--- config.mk ---
export PLATFORM = ihp-sg13g2
export DESIGN_NAME = hs4_tx_bridge
export DESIGN_NICKNAME = d
export VERILOG_FILES = /design/src/rtl/hs4_pkg.sv /design/src/rtl/hs4_fifo.sv /design/src/rtl/hs4_tx_bridge.sv
export SDC_FILE = /design/constraint.sdc
export NUM_CORES = 1
export LEC_CHECK = 0
export ABC_AREA = 1
export BUFFER_PORTS_ARGS = -buffer_cell sg13g2_buf_4
export CORE_MARGIN = 25
export CORE_UTILIZATION = 62
export CTS_CLUSTER_DIAMETER = 60
export CTS_CLUSTER_SIZE = 4
export DETAILED_ROUTE_END_ITERATION = 7
export HOLD_SLACK_MARGIN = 0.06
export PLACE_DENSITY = 0.95
export SLEW_MARGIN = 20
export SYNTH_ARGS = -nofsm -noshare
export SYNTH_HDL_FRONTEND = slang
export SYNTH_SLANG_ARGS = --single-unit
export TNS_END_PERCENT = 1
--- constraint.sdc ---
create_clock -name clk -period 1.85 [get_ports clk]
set_clock_uncertainty 0.15 [all_clocks]
set_input_delay 0.4625 -clock clk [delete_from_list [all_inputs] [get_ports clk]]
set_output_delay 0.4625 -clock clk [all_outputs]
set_load 0.02 [all_outputs]
--- src/rtl/hs4_pkg.sv ---
// Shared definitions for the hs4 clocked-to-4-phase bridge: FSM encoding and default word width.
package hs4_pkg;

  localparam logic [1:0] HS_IDLE   = 2'd0;
  localparam logic [1:0] HS_REQ_HI = 2'd1;
  localparam logic [1:0] HS_REQ_LO = 2'd2;

  localparam int unsigned HS_WD = 4;

  typedef enum logic [1:0] {
    ST_IDLE   = HS_IDLE,
    ST_REQ_HI = HS_REQ_HI,
    ST_REQ_LO = HS_REQ_LO
  } hs_state_e;

endpackage

--- src/rtl/hs4_fifo.sv ---
// Power-of-two FIFO with (AW+1)-bit wrapping pointers; exposes head word, full/empty and occupancy.
module hs4_fifo
  import hs4_pkg::*;
#(
  parameter  int unsigned WD    = HS_WD,
  parameter  int unsigned DEPTH = 4,
  localparam int unsigned AW    = $clog2(DEPTH)
) (
  input  logic          clk,
  input  logic          rst_n,
  input  logic          push,
  input  logic [WD-1:0] wdata,
  input  logic          pop,
  output logic [WD-1:0] head_c,
  output logic          full_c,
  output logic          empty_c,
  output logic [AW:0]   level_c
);

  logic [AW:0]   wr_ptr_q, wr_ptr_d;
  logic [AW:0]   rd_ptr_q, rd_ptr_d;
  logic [WD-1:0] mem_q [DEPTH];
  logic [WD-1:0] mem_d [DEPTH];

  // Pushes into a full FIFO are dropped so an entry is never overwritten.
  always_comb begin
    wr_ptr_d = wr_ptr_q;
    rd_ptr_d = rd_ptr_q;
    mem_d    = mem_q;
    if (push && !full_c) begin
      mem_d[wr_ptr_q[AW-1:0]] = wdata;
      wr_ptr_d = wr_ptr_q + (AW+1)'(1);
    end
    if (pop && !empty_c) begin
      rd_ptr_d = rd_ptr_q + (AW+1)'(1);
    end
  end

  always_ff @(posedge clk or negedge rst_n) begin
    if (!rst_n) begin
      wr_ptr_q <= '0;
      rd_ptr_q <= '0;
      for (int i = 0; i < int'(DEPTH); i++) mem_q[i] <= '0;
    end else begin
      wr_ptr_q <= wr_ptr_d;
      rd_ptr_q <= rd_ptr_d;
      mem_q    <= mem_d;
    end
  end

  assign full_c  = (wr_ptr_q[AW] != rd_ptr_q[AW]) && (wr_ptr_q[AW-1:0] == rd_ptr_q[AW-1:0]);
  assign empty_c = (wr_ptr_q == rd_ptr_q);
  assign level_c = wr_ptr_q - rd_ptr_q;
  assign head_c  = mem_q[rd_ptr_q[AW-1:0]];

endmodule

--- src/rtl/hs4_tx_bridge.sv ---
// Buffers clocked words and emits them on a 4-phase bundled-data req/ack handshake.
// HS4_TX_ACK_SYNC_EN: pass ack through a two-flop synchroniser; otherwise ack is used directly.
module hs4_tx_bridge
  import hs4_pkg::*;
#(
  parameter  int unsigned WD    = HS_WD,
  parameter  int unsigned DEPTH = 4,
  localparam int unsigned AW    = $clog2(DEPTH)
) (
  input  logic          clk,
  input  logic          rst_n,
  input  logic          in_valid,
  output logic          in_ready,
  input  logic [WD-1:0] in_data,
  output logic          req,
  input  logic          ack,
  output logic [WD-1:0] out_data,
  output logic [AW:0]   level
);

  hs_state_e     state_q, state_d;
  logic          req_q, req_d;
  logic [WD-1:0] out_data_q, out_data_d;
  logic          ack_s;
  logic          push_c, pop_c;
  logic [WD-1:0] head_c;
  logic          full_c, empty_c;
  logic [AW:0]   level_c;

`ifdef HS4_TX_ACK_SYNC_EN
  logic ack_meta_q, ack_meta_d;
  logic ack_sync_q, ack_sync_d;

  always_comb begin
    ack_meta_d = ack;
    ack_sync_d = ack_meta_q;
  end

  always_ff @(posedge clk or negedge rst_n) begin
    if (!rst_n) begin
      ack_meta_q <= 1'b0;
      ack_sync_q <= 1'b0;
    end else begin
      ack_meta_q <= ack_meta_d;
      ack_sync_q <= ack_sync_d;
    end
  end

  assign ack_s = ack_sync_q;
`else
  assign ack_s = ack;
`endif

  assign push_c = in_valid && !full_c;

  hs4_fifo #(.WD(WD), .DEPTH(DEPTH)) u_fifo (
    .clk     (clk),
    .rst_n   (rst_n),
    .push    (push_c),
    .wdata   (in_data),
    .pop     (pop_c),
    .head_c  (head_c),
    .full_c  (full_c),
    .empty_c (empty_c),
    .level_c (level_c)
  );

  // A new word is only launched once ack_s is low, so a stuck-high ack never starts a handshake.
  always_comb begin
    state_d    = state_q;
    req_d      = req_q;
    out_data_d = out_data_q;
    pop_c      = 1'b0;
    case (state_q)
      ST_IDLE: begin
        if (!empty_c && !ack_s) begin
          out_data_d = head_c;
          pop_c      = 1'b1;
          req_d      = 1'b1;
          state_d    = ST_REQ_HI;
        end
      end
      ST_REQ_HI: begin
        if (ack_s) begin
          req_d   = 1'b0;
          state_d = ST_REQ_LO;
        end
      end
      ST_REQ_LO: begin
        if (!ack_s) begin
          if (!empty_c) begin
            out_data_d = head_c;
            pop_c      = 1'b1;
            req_d      = 1'b1;
            state_d    = ST_REQ_HI;
          end else begin
            state_d = ST_IDLE;
          end
        end
      end
      default: begin
        req_d   = 1'b0;
        state_d = ST_IDLE;
      end
    endcase
  end

  always_ff @(posedge clk or negedge rst_n) begin
    if (!rst_n) begin
      state_q    <= ST_IDLE;
      req_q      <= 1'b0;
      out_data_q <= '0;
    end else begin
      state_q    <= state_d;
      req_q      <= req_d;
      out_data_q <= out_data_d;
    end
  end

  assign req      = req_q;
  assign out_data = out_data_q;
  assign in_ready = !full_c;
  assign level    = level_c;

endmodule

--- ihp-sg13g2_excerpts/config.mk ---
# Some lines of ihp-sg13g2/config.mk
# The design's config.mk overrides what is set with ?=.
export DONT_USE_CELLS += \
sg13g2_lgcp_1 \
sg13g2_sighold \
sg13g2_slgcp_1 \
sg13g2_dfrbp_2
export CORE_MARGIN ?= 17.5
export PLACE_DENSITY ?= 0.65
export MIN_ROUTING_LAYER    ?= Metal2
export MAX_ROUTING_LAYER    ?= Metal5
--- ihp-sg13g2_excerpts/tech.lef ---
# Some lines of ihp-sg13g2/lef/sg13g2_tech.lef
LAYER Metal1
  TYPE ROUTING ;
  DIRECTION HORIZONTAL ;
  PITCH 0.42 ;
  WIDTH 0.16 ;
END Metal1
LAYER Metal2
  TYPE ROUTING ;
  DIRECTION VERTICAL ;
  PITCH 0.48 ;
  WIDTH 0.20 ;
END Metal2
LAYER Metal3
  TYPE ROUTING ;
  DIRECTION HORIZONTAL ;
  PITCH 0.42 ;
  WIDTH 0.20 ;
END Metal3
LAYER Metal4
  TYPE ROUTING ;
  DIRECTION VERTICAL ;
  PITCH 0.48 ;
  WIDTH 0.20 ;
END Metal4
LAYER Metal5
  TYPE ROUTING ;
  DIRECTION HORIZONTAL ;
  PITCH 0.42 ;
  WIDTH 0.20 ;
END Metal5
# Some lines of ihp-sg13g2/lef/sg13g2_stdcell.lef
SITE CoreSite
  CLASS CORE ;
  SIZE 0.48 BY 3.78 ;
END CoreSite
--- ihp-sg13g2_excerpts/setRC.tcl ---
# Some lines of ihp-sg13g2/setRC.tcl
# Resistance in kohm and capacitance in pF, per um of wire. Final timing uses extracted values instead.
set_layer_rc -layer Metal2 -resistance 2.53519E-03 -capacitance 1.69121E-04
set_layer_rc -layer Metal3 -resistance 1.54329E-03 -capacitance 1.82832E-04
set_layer_rc -layer Metal4 -resistance 6.31424E-04 -capacitance 1.66454E-04
set_layer_rc -layer Metal5 -resistance 6.84051E-04 -capacitance 8.57431E-05
set_wire_rc -signal -resistance 2.07259E-03 -capacitance 1.73072E-04
set_wire_rc -clock -resistance 2.48603E-03 -capacitance 1.44812E-04
--- ihp-sg13g2_excerpts/cells.lib ---
/* An excerpt, not the whole library; the values are those that the flow read. Cells: for some kinds
   of gate, the type with the most instances after synthesis (run 1). Some cells of the worst setup
   path after synthesis (run 1) are included. Some of that path's arcs have their delay table, in
   full. Of an arc's conditions, only those that set its delay on the path are kept. Everything else
   is left out. */
/* ihp-sg13g2/lib/sg13g2_stdcell_typ_1p20V_25C.lib */
library (sg13g2_stdcell_typ_1p20V_25C) {
  delay_model : table_lookup;
  capacitive_load_unit (1,pf);
  leakage_power_unit : "1pW";
  time_unit : "1ns";
  voltage_unit : "1V";
  nom_temperature : 25;
  nom_voltage : 1.2;
  operating_conditions (sg13g2_stdcell_typ_1p20V_25C) {
    process : 1;
    temperature : 25;
    voltage : 1.2;
  }
  lu_table_template (TIMING_DELAY_7x7ds1) {
    variable_1 : input_net_transition;
    variable_2 : total_output_net_capacitance;
  }
  cell (sg13g2_a21oi_1) {
    area : 9.072;
    pin (Y) {
      direction : "output";
      function : "!((A1*A2)+B1)";
      timing () {
        related_pin : "B1";
        timing_sense : negative_unate;
        timing_type : combinational;
        when : "(A1 * !A2)";
        cell_rise (TIMING_DELAY_7x7ds1) {
          index_1 ("0.0186, 0.0966, 0.174, 0.3294, 0.6408, 1.263, 2.5074");
          index_2 ("0.001, 0.0234, 0.039, 0.0648, 0.108, 0.18, 0.3");
          values ( \
            "0.0442518, 0.177882, 0.26846, 0.41776, 0.667508, 1.08338, 1.7764", \
            "0.0714742, 0.213119, 0.303945, 0.453705, 0.703854, 1.11994, 1.81422", \
            "0.0880628, 0.246723, 0.338496, 0.488213, 0.738568, 1.15557, 1.84807", \
            "0.110441, 0.306734, 0.407092, 0.56081, 0.811394, 1.22783, 1.92065", \
            "0.141166, 0.397947, 0.520893, 0.695059, 0.958079, 1.3774, 2.0701", \
            "0.181362, 0.523613, 0.681658, 0.900786, 1.2082, 1.66193, 2.36418", \
            "0.233712, 0.687653, 0.901985, 1.1898, 1.58521, 2.13159, 2.91669" \
          );
        }
      }
    }
    pin (A1) {
      direction : "input";
      capacitance : 0.00301392;
    }
    pin (A2) {
      direction : "input";
      capacitance : 0.00304949;
    }
    pin (B1) {
      direction : "input";
      capacitance : 0.00287829;
    }
  }
  cell (sg13g2_buf_4) {
    area : 14.5152;
    pin (X) {
      direction : "output";
      function : "A";
      timing () {
        related_pin : "A";
        timing_sense : positive_unate;
        timing_type : combinational;
        cell_rise (TIMING_DELAY_7x7ds1) {
          index_1 ("0.0186, 0.0966, 0.174, 0.3294, 0.6408, 1.263, 2.5074");
          index_2 ("0.001, 0.0936, 0.156, 0.2592, 0.432, 0.72, 1.2");
          values ( \
            "0.0708627, 0.146472, 0.190494, 0.262318, 0.382614, 0.582578, 0.915767", \
            "0.112562, 0.189354, 0.233147, 0.305124, 0.425221, 0.625319, 0.958699", \
            "0.142069, 0.221334, 0.264958, 0.336668, 0.456993, 0.657009, 0.989728", \
            "0.186016, 0.270647, 0.313167, 0.384914, 0.504516, 0.704125, 1.03711", \
            "0.250398, 0.343617, 0.387176, 0.458528, 0.576566, 0.774763, 1.10751", \
            "0.343592, 0.452729, 0.497676, 0.567669, 0.685707, 0.882699, 1.21466", \
            "0.476174, 0.609273, 0.659483, 0.731131, 0.84833, 1.04444, 1.3752" \
          );
        }
      }
    }
    pin (A) {
      direction : "input";
      capacitance : 0.00370215;
    }
  }
  cell (sg13g2_dfrbpq_1) {
    area : 48.9888;
    cell_leakage_power : 510.516;
    pin (Q) {
      direction : "output";
      function : "IQ";
      timing () {
        related_pin : "CLK";
        timing_sense : non_unate;
        timing_type : rising_edge;
        cell_rise (TIMING_DELAY_7x7ds1) {
          index_1 ("0.0186, 0.0966, 0.174, 0.3294, 0.6408, 1.263, 2.5074");
          index_2 ("0.001, 0.0234, 0.039, 0.0648, 0.108, 0.18, 0.3");
          values ( \
            "0.156312, 0.221556, 0.264872, 0.336742, 0.456284, 0.655461, 0.98727", \
            "0.193883, 0.259702, 0.303134, 0.374646, 0.494267, 0.693571, 1.02603", \
            "0.219552, 0.28525, 0.328671, 0.400172, 0.519756, 0.718981, 1.05283", \
            "0.258003, 0.323679, 0.367198, 0.438686, 0.558207, 0.75734, 1.0894", \
            "0.313349, 0.378983, 0.422406, 0.494019, 0.613563, 0.812697, 1.14462", \
            "0.389671, 0.455303, 0.498808, 0.570266, 0.689911, 0.889149, 1.22102", \
            "0.492522, 0.55849, 0.601935, 0.673454, 0.793027, 0.992345, 1.32417" \
          );
        }
      }
    }
    pin (CLK) {
      direction : "input";
      capacitance : 0.00276968;
    }
    pin (D) {
      direction : "input";
      capacitance : 0.00141962;
    }
    pin (RESET_B) {
      direction : "input";
      capacitance : 0.00508666;
    }
    ff (IQ,IQN) {
      clear : "RESET_B'";
      clocked_on : "CLK";
      next_state : "D";
    }
  }
  cell (sg13g2_inv_1) {
    area : 5.4432;
    cell_leakage_power : 63.0032;
    pin (Y) {
      direction : "output";
      function : "!(A)";
    }
    pin (A) {
      direction : "input";
      capacitance : 0.00286745;
    }
  }
  cell (sg13g2_nand2_1) {
    area : 7.2576;
    cell_leakage_power : 81.2456;
    pin (Y) {
      direction : "output";
      function : "!(A*B)";
    }
    pin (A) {
      direction : "input";
      capacitance : 0.00288593;
    }
    pin (B) {
      direction : "input";
      capacitance : 0.00297812;
    }
  }
}
# Cells and area after synthesis (run 1), for the excerpt's cell types
# synth_cells_by_type
cell	count	total_area_um2
nand2_1	67	486.3
dfrbpq_1	29	1420.7
inv_1	10	54.4
a21oi_1	3	27.2
buf_4	1	14.5
types not in the excerpt (14)	64	689.5
total	174	2692.6

# Slew, load and delay along the worst setup path after synthesis (run 1)
# No wires, ideal clock.
# synth_path_start
path_kind	reg2out
launch_clock_arrival_ns	0.0000
# synth_path_arcs
cell	arc	edge_in_out	input_slew_ns	fanout	load_cap_pF	cell_delay_ns
dfrbpq_1	CLK -> Q	rise -> rise	0.0000	1	0.0039	0.1557
buf_4	A -> X	rise -> rise	0.0281	9	0.0320	0.1013
inv_1	A -> Y	rise -> fall	0.0489	10	0.0287	0.1020
nor2_1	B -> Y	fall -> rise	0.0957	2	0.0086	0.1075
nor2b_1	A -> Y	rise -> fall	0.1004	1	0.0028	0.0499
a21oi_1	B1 -> Y	fall -> rise	0.0323	1	0.0052	0.0744
xor2_1	B -> X	rise -> rise	0.0767	1	0.0200	0.2086
# synth_capture
arrival_ns	0.7994
t_required_ns	1.2375
setup_slack_ns	0.4381

==> qor.txt, run 1 <==
status - finished, final reports clean
setup tns final - 0 ns
pin count of the biggest net entering global routing - 9
post-route ant nets - 0
critical path, cell by cell - buf_1 -> inv_1 -> a21oi_1 -> xor2_1 -> buf_4
post-synthesis cell type count - 19
Worst Hold Depth - 2
Clock Tree Buf Depth - 2
PD cells - 873 nW/um2
Max Cap Violations - 0
CTS Hold Bufs - 0
Hold Slack - 0.141 ns
Worst Path Arrival - 1.12 ns
largest fanout on the critical path - 8
Req. time, crit path - 1.24 ns
Synth-to-Final Area Change - 11.9%
GR Overflow Total - 0
mapped cell area - 2690 um2
Final #Nets - 216
Total Wirelength - 4.74 mm
Sink Count - 29
most frequent cells in the layout - nand2_1, nand3_1, dfrbpq_1, buf_4, inv_1
violation count after the first detailed-route iteration - 153
TAP cells - 0
CTS Root Buffer Type - buf_2
Worst Hold Class - reg -> reg
crit-path max cell delay - 0.20 ns
critical path type - reg -> out
width of the chip - 116 um
Row Count - 17
hold path start - out_data[1]$_DFFE_PN0P_
CTS resizes - 0
Net Count, Synth - 182
final worst-path cycle share - 0.937
die footprint - 13400 um2
most common cell after layout, fill and taps aside - nand2_1
antenna fix cells - 0
via count - 1251
CTS tree - done
vias in the first global route - 1272
R2R Path End - u_fifo.mem_q[1]$_DFFE_PN0P_
Die H - 116 um
Final Max Slew Viols - 0
drt wl/cell - 22.7 um
clk slew on worst S/H paths - 0.05 ns
Yosys warnings - 1
dpl cell area - 2910 um2
max-fanout violation count - 0
global-route wire length before repair - 7.98 mm
number of placed instances, taps included - 197
Post-CTS Setup Bufs - 0
RSZ-0062 raised after global routing - no
FILL cells - 189
Layout Cells excl Fill - 209
Power Total - 2.63 mW
Pleak - 92.4 nW
#FFs+latches synth - 29
Final GP Congestion - 0.487
Syn Inst Count - 174
Least-Margin Pin Slew - 0.292 ns
# IOs - 17
VDD IR-drop max - 0.00848 V
CP Capture Type - output pin
CP Launch Type - flop
Crit Reg-Reg Startpoint - u_fifo.rd_ptr_q[2]$_DFFE_PN0P_
Fin. Hold Viols - 0
Synth Area per Inst - 15.5 um2
FMAX - 577 MHz
post-synthesis sequential area ratio - 0.528
clock latency on the worst-skew pair - 0.24 ns
Worst Hold End - out_data[1]$_DFFE_PN0P_
design area - 3010 um2
Global Route Usage Sum - 0.0531
Final min period - 1.73 ns
worst r2r path cells - 8
Relative slew margins - 0.883
Final HPWL DP - 3.76 mm
clock buffer count from CTS - 9
H-tree Lvls - 3
Initial Util - 0.642
buffers added on ports - 16
Residual DRC - 0
CP max stage cell - dfrbpq_1
Via density - 5.99
Worst R2R Setup Slack - 0.44 ns
Final setup viols - 0
fraction of layout cells with a size suffix above 1 - 0.148
initial antenna violation count - 0
DRT Pass-1 Iters - 4
Core ar. - 4190 um2
flip-flops by register name (all words and copies together) (netlist names):
register and count:
out_data 4, req 1, state_q 2, u_fifo.mem_q 16, u_fifo.rd_ptr_q 3, u_fifo.wr_ptr_q 3
where the power goes:
part | switching [mW] | internal [mW]
registers | 0.121 | 1.25
logic | 0.582 | 0.435
clock network | 0.144 | 0.0999
total | 0.847 | 1.78
cell families after synthesis:
| group | after synthesis | share of synthesized area |
|---|---|---|
| flops | 29 | 0.528 |
| xor+xnor | 9 | 0.0485 |
| simple gates | 117 | 0.353 |
| compound gates | 5 | 0.0168 |
| buf+inv | 14 | 0.0539 |
through the flow:
stage | utilization | setup slack (ns)
global placement | 0.695 | 0.444
global route | 0.718 | 0.0122
floorplan | - | 0.438
finish | 0.718 | 0.116
detailed placement | 0.695 | 0.401
CTS | 0.718 | 0.146
routing by layer:
layer / up-vias / routed length [um] / GRT usage
Metal5: - / 0 / 0
Metal4: 0 / 362 / 0.00544
Metal3: 71 / 1970 / 0.0799
Metal2: 531 / 2400 / 0.134
Metal1: 649 / - / -
worst max-delay path by stage:
stage,from,end,slack (ns),cells past startpoint
floorplan,u_fifo.rd_ptr_q[0]$_DFFE_PN0P_,level[2],0.44,6
global placement,u_fifo.wr_ptr_q[1]$_DFFE_PN0P_,level[2],0.44,5
detailed placement,u_fifo.rd_ptr_q[1]$_DFFE_PN0P_,level[2],0.40,5
CTS,u_fifo.rd_ptr_q[1]$_DFFE_PN0P_,level[2],0.15,5
global route,u_fifo.rd_ptr_q[1]$_DFFE_PN0P_,level[2],0.01,5
finish,u_fifo.rd_ptr_q[1]$_DFFE_PN0P_,level[2],0.12,5
layout make-up:
type / instances / area, um2 / area share
multi-input cells: 131 / 1130 / 0.374
inverters: 10 / 54.4 / 0.0181
clock buffers: 9 / 81.6 / 0.0271
repair buffers: 27 / 312 / 0.104
flip-flops and latches: 29 / 1420 / 0.472
clock inverters: 3 / 16.3 / 0.00542
synthesized netlist by cell type:
library cell / instances / area (um2)
nand2_1: 67 / 486
dfrbpq_1: 29 / 1420
nand3_1: 29 / 263
inv_1: 10 / 54.4
nand2b_1: 8 / 72.6
xnor2_1: 6 / 87.1
nor3_1: 4 / 36.3
a21oi_1: 3 / 27.2
nand2_2: 3 / 32.7
xor2_1: 3 / 43.5
nor2_1: 2 / 14.5
nor2b_2: 2 / 25.4
o21ai_1: 2 / 18.1
buf_1: 1 / 7.26
buf_16: 1 / 45.4
buf_4: 1 / 14.5
buf_8: 1 / 23.6
nor2_2: 1 / 10.9
nor2b_1: 1 / 9.07
worst max-delay path, delay by kind of cell, from the launching register on:
kind,cells,cell delay [ns]
AO/OA/AOI/OAI,1,0.11
flip-flops,1,0.20
XOR/XNOR,1,0.13
buffers and inverters,3,0.45
No activity file was read; power rests on OpenSTA's default activity.
==> run 2: changes to the inputs <==
--- a/config.mk
+++ b/config.mk
@@ -10,3 +10,3 @@
 export CORE_MARGIN = 25
-export CORE_UTILIZATION = 62
+export CORE_UTILIZATION = 61
 export CTS_CLUSTER_DIAMETER = 60
--- a/constraint.sdc
+++ b/constraint.sdc
@@ -4,2 +4,2 @@
 set_output_delay 0.4625 -clock clk [all_outputs]
-set_load 0.02 [all_outputs]
+set_load 0.05 [all_outputs]
==> run 2 against run 1 <==
Sequential share of layout area increased by 0.11 points. Register-to-register slack worse by 0.12 ns. Clock-buffer cell count stayed put. Clock power decreased by 2%. Final cell count decreased by 0.48%. Largest cell class unchanged. Highest routed layer unchanged.
==> qor.txt, run 2 (same netlist as run 1, synthesis figures left out) <==
status - finished, final reports clean
clock latency on the worst-skew pair - 0.23 ns (about the same)
buffers added on ports - 16 (unchanged)
Least-Margin Pin Slew - 0.254 ns (-0.0382 ns)
Final #Nets - 215 (-0.46%)
worst slack, placed - 0.350 ns (-0.0504 ns)
TAP cells - 0 (unchanged)
Req. time, crit path - 1.24 ns (about the same)
Sink Count - 29 (unchanged)
Power Total - 2.79 mW (+5.9%)
Final Max Slew Viols - 0 (unchanged)
CTS Root Buffer Type - buf_2
CTS resizes - 0 (unchanged)
most frequent cells in the layout - nand2_1, nand3_1, dfrbpq_1, buf_4, inv_1
FMAX - 577 MHz (about the same)
critical path type - reg -> out
Worst Path Arrival - 1.12 ns (about the same)
pin count of the biggest net entering global routing - 9 (unchanged)
Worst Hold Class - reg -> reg
Via density - 5.76 (-3.8%)
largest fanout on the critical path - 8 (unchanged)
Final GP Congestion - 0.473 (-2.8%)
Final min period - 1.73 ns (+0.000956 ns)
GR Overflow Total - 0 (unchanged)
DRT Metal2 WL - 2.46 mm (+2.3%)
via count - 1198 (-4.2%)
H-tree Lvls - 3 (unchanged)
Synth-to-Final Area Change - 11.6%
violation count after the first detailed-route iteration - 134 (-12%)
Global Route Usage Sum - 0.0507 (-0.00249)
antenna fix cells - 0 (unchanged)
Pleak - 94.3 nW (+2.0%)
Metal3 wire length - 1.96 mm (-0.66%)
most common cell after layout, fill and taps aside - nand2_1
Die H - 116 um (+0.47%)
critical path, cell by cell - buf_1 -> xnor2_1 -> nand3_1 -> buf_4
Core ar. - 4230 um2 (+0.74%)
CTS tree - done
Total Wirelength - 4.58 mm (-3.3%)
final worst setup slack - 0.115 ns (-0.000956 ns)
CP max stage cell - xnor2_1
Fin. Hold Viols - 0 (unchanged)
width of the chip - 116 um (+0.47%)
PD cells - 927 nW/um2 (+6.2%)
Worst R2R Setup Slack - 0.32 ns (-0.12 ns)
Max Cap Violations - 0 (unchanged)
clock buffer count from CTS - 9 (unchanged)
Final HPWL DP - 3.65 mm (-2.9%)
Initial Util - 0.637 (-0.00469)
Final setup viols - 0 (unchanged)
global-route wire length before repair - 7.58 mm (-5.0%)
design area - 3000 um2 (-0.24%)
RSZ-0062 raised after global routing - no
setup tns final - 0 ns (unchanged)
drt wl/cell - 22.0 um (-2.9%)
fraction of layout cells with a size suffix above 1 - 0.149 (+0.000713)
CTS Hold Bufs - 0 (unchanged)
Residual DRC - 0 (unchanged)
Hold Slack - 0.142 ns (+0.000875 ns)
post-route ant nets - 0 (unchanged)
dpl cell area - 2910 um2 (-0.25%)
# IOs - 17 (unchanged)
largest reg by FF count - u_fifo.mem_q
initial antenna violation count - 0 (unchanged)
crit-path max cell delay - 0.20 ns (about the same)
die footprint - 13600 um2 (+0.93%)
Row Count - 17 (unchanged)
Clock Tree Buf Depth - 2 (unchanged)
clk slew on worst S/H paths - 0.05 ns (about the same)
Post-CTS Setup Bufs - 0 (unchanged)
final worst-path cycle share - 0.938 (about the same)
vias in the first global route - 1216 (-4.4%)
max-fanout violation count - 0 (unchanged)
DRT Pass-1 Iters - 4 (unchanged)
CP Capture Type - output pin
CP Launch Type - flop
max FFs per register - 16 (unchanged)
Relative slew margins - 0.899 (+0.0152)
VDD IR-drop max - 0.0104 V (+22%)
Metal4 WL post-DR - 161 um (-56%)
## run 2: through the flow
step	util	instances
floorplan	-	174
global placement	0.688	196
detailed placement	0.688	196
CTS	0.711	208
global route	0.711	208
finish	0.711	208
## run 2: cell type report
| cell class | instances | area (um2) |
|---|---|---|
| Clock buffer | 9 | 81.6 |
| Timing Repair Buffer | 26 | 305 |
| Fill cell | 203 | 1220 |
| Multi-Input combinational cell | 131 | 1130 |
| Inverter | 10 | 54.4 |
| Sequential cell | 29 | 1420 |
| Clock inverter | 3 | 16.3 |
## run 2: metal layers
metal | up-vias | track usage | part of all wire
Metal5 | - | 0 | 0
Metal4 | 0 | 0.00237 | 0.035
Metal1 | 646 | - | -
Metal3 | 32 | 0.0749 | 0.43
Metal2 | 520 | 0.133 | 0.54
## run 2: final timing paths
path                                                 from                        endpoint  depth (start not counted)
min in group asynchronous                           rst_n    u_fifo.mem_q[14]$_DFFE_PN0P_                          1
max                        u_fifo.rd_ptr_q[0]$_DFFE_PN0P_                        in_ready                          4
max in group asynchronous                           rst_n                 req$_DFFE_PN0P_                          2
min reg2reg                   u_fifo.mem_q[0]$_DFFE_PN0P_     u_fifo.mem_q[0]$_DFFE_PN0P_                          2
max reg2reg                u_fifo.rd_ptr_q[0]$_DFFE_PN0P_  u_fifo.wr_ptr_q[2]$_DFFE_PN0P_                          9
min                           u_fifo.mem_q[0]$_DFFE_PN0P_     u_fifo.mem_q[0]$_DFFE_PN0P_                          2
## run 2: where the power goes
group	switching (mW)	internal, mW	total [mW]
Clock	0.139	0.0998	0.239
Combinational	0.741	0.439	1.18
Sequential	0.120	1.25	1.37
Total	1.00	1.79	2.79
## run 2: worst max-delay path: cells and delay by family, from the launching register on
family,cells,cell delay (ns)
simple gates,1,0.18
xor+xnor,1,0.20
flops,1,0.19
buf+inv,2,0.32
==> run 3: changes to the inputs <==
Settings changed: CORE_UTILIZATION 61 to 25, CTS_BUF_LIST from default to sg13g2_buf_4, PLACE_DENSITY 0.95 to 0.51, SKIP_LAST_GASP from default to 1.
==> run 3 against run 2 <==
Final area grew 1.6%. Sequential power hardly changed. Total power rose by 2.7%. Via count is 3.2% lower. Die area grew 74%. Wire length is 7.1% higher. Critical path depth up 1. Clock-buffer cell count unchanged. Global-route usage fell by 1.9 points. Worst setup slack better by 0.020 ns. First-iteration DRC count down 78%. Combinational power is essentially flat. Critical path type unchanged.
==> qor.txt, run 3 (same netlist as run 1, synthesis figures left out) <==
crit-path leading delay family - buffers and inverters
Worst Hold Class - reg -> reg
RSZ-0062 raised after global routing - no
dpl cell area - 2910 um2 (unchanged)
clock latency on the worst-skew pair - 0.23 ns (about the same)
setup tns final - 0 ns (unchanged)
Final min period - 1.71 ns (-0.0197 ns)
buffers added on ports - 16 (unchanged)
Relative slew margins - 0.890 (-0.00852)
max-fanout violation count - 0 (unchanged)
largest fanout on the critical path - 8 (unchanged)
Least-Margin Pin Slew - 0.276 ns (+0.0214 ns)
clock buffer count from CTS - 9 (unchanged)
Final setup viols - 0 (unchanged)
critical path, cell by cell - buf_1 -> inv_1 -> a21oi_1 -> xor2_1 -> buf_4
Post-CTS Setup Bufs - 0 (unchanged)
via count - 1160 (-3.2%)
vias in the first global route - 1256 (+3.3%)
Sink Count - 29 (unchanged)
DRT Pass-1 Iters - 3 (-1)
# IOs - 17 (unchanged)
Residual DRC - 0 (unchanged)
status - finished, final reports clean
Fin. Hold Viols - 0 (unchanged)
fraction of layout cells with a size suffix above 1 - 0.149 (unchanged)
number of placed instances, taps included - 196 (unchanged)
crit-path max cell delay - 0.19 ns (about the same)
Final GP Congestion - 0.475 (+0.44%)
CTS tree - done
Pleak - 479 nW (+410%)
initial antenna violation count - 0 (unchanged)
Row Count - 27 (+10)
Core ar. - 10500 um2 (+150%)
clk slew on worst S/H paths - 0.03 ns (-0.02 ns)
Synth-to-Final Area Change - 13.4%
Metal3 usage - 0.0559 (-0.0190)
Final Core Density - 0.290 (-0.421)
pin count of the biggest net entering global routing - 9 (unchanged)
post-route ant nets - 0 (unchanged)
Total Wirelength - 4.90 mm (+7.1%)
Final #Nets - 215 (unchanged)
global-route wire length before repair - 7.96 mm (+4.9%)
PD cells - 938 nW/um2 (+1.1%)
violation count after the first detailed-route iteration - 29 (-78%)
final worst-path cycle share - 0.927 (-0.0107)
CP max stage cell - dfrbpq_1
CTS Hold Bufs - 0 (unchanged)
FILL cells - 721 (+260%)
VDD IR-drop max - 0.00401 V (-61%)
Clock Tree Buf Depth - 2 (unchanged)
Buf/Inv on CP - 3 (+1)
Req. time, crit path - 1.24 ns (about the same)
Final Max Slew Viols - 0 (unchanged)
design area - 3050 um2 (+1.6%)
Hold Slack - 0.140 ns (-0.00170 ns)
Max Cap Violations - 0 (unchanged)
Layout Cells excl Fill - 208 (unchanged)
width of the chip - 154 um (+32%)
Via density - 5.58 (-3.2%)
FMAX - 583 MHz (+1.1%)
H-tree Lvls - 3 (unchanged)
Metal4 usage - 0 (-0.00237)
largest reg by FF count - u_fifo.mem_q
Worst Path Arrival - 1.10 ns (-0.02 ns)
CP Capture Type - output pin
CP Launch Type - flop
max FFs per register - 16 (unchanged)
most frequent cells in the layout - nand2_1, nand3_1, dfrbpq_1, buf_4, inv_1
antenna fix cells - 0 (unchanged)
Die H - 154 um (+32%)
TAP cells - 0 (unchanged)
Final HPWL DP - 3.85 mm (+5.4%)
grt Metal2 use - 0.0715 (-0.0610)
most common cell after layout, fill and taps aside - nand2_1
Global Route Usage Sum - 0.0315 (-0.0192)
CTS Root Buffer Type - buf_4
GR peak layer - Metal2
critical path type - reg -> out
drt wl/cell - 23.6 um (+7.1%)
GR Overflow Total - 0 (unchanged)
Initial Util - 0.256 (-0.382)
die footprint - 23600 um2 (+74%)
CTS resizes - 0 (unchanged)
run 3: worst paths after layout:
check | from | slack [ns] | to | cells past startpoint
max in group asynchronous | rst_n | 0.94 | u_fifo.wr_ptr_q[0]$_DFFE_PN0P_ | 2
worst min-delay path | u_fifo.mem_q[11]$_DFFE_PN0P_ | 0.14 | u_fifo.mem_q[11]$_DFFE_PN0P_ | 2
worst min register to register | u_fifo.mem_q[11]$_DFFE_PN0P_ | 0.14 | u_fifo.mem_q[11]$_DFFE_PN0P_ | 2
worst max register to register | u_fifo.rd_ptr_q[0]$_DFFE_PN0P_ | 0.44 | out_data[1]$_DFFE_PN0P_ | 9
min in group asynchronous | rst_n | 0.28 | u_fifo.mem_q[3]$_DFFE_PN0P_ | 1
worst max-delay path | u_fifo.rd_ptr_q[1]$_DFFE_PN0P_ | 0.14 | level[2] | 5
run 3: area by class of cell:
type	instances	area, um2	area share
clock inverters	3	16.3	0.00535
flip-flops and latches	29	1420	0.465
clock buffers	9	131	0.0428
repair buffers	26	305	0.0998
multi-input cells	131	1130	0.369
inverters	10	54.4	0.0178
run 3: metrics by stage:
step | total power [mW] | setup slack, ns
after CTS | 2.90 | 0.134
after global routing | 3.07 | 0.0174
after detailed placement | 2.55 | 0.377
after floorplan | 2.23 | 0.266
after global placement | 2.55 | 0.402
final | 2.86 | 0.135
run 3: where the power goes:
group	total, mW	switching (mW)	internal [mW]
logic	1.16	0.720	0.439
registers	1.37	0.115	1.25
clock network	0.338	0.156	0.182
run 3: routing by layer:
layer / routed length (um) / vias up
Metal4: 36 / 0
Metal3: 2320 / 6
Metal5: 0 / -
Metal1: - / 652
Metal2: 2540 / 502
run 3: worst min-delay path, stage by stage (launching register included):
cell and delay, ns:
dfrbpq_1 0.18, nand2_1 0.04, nand2_1 0.04
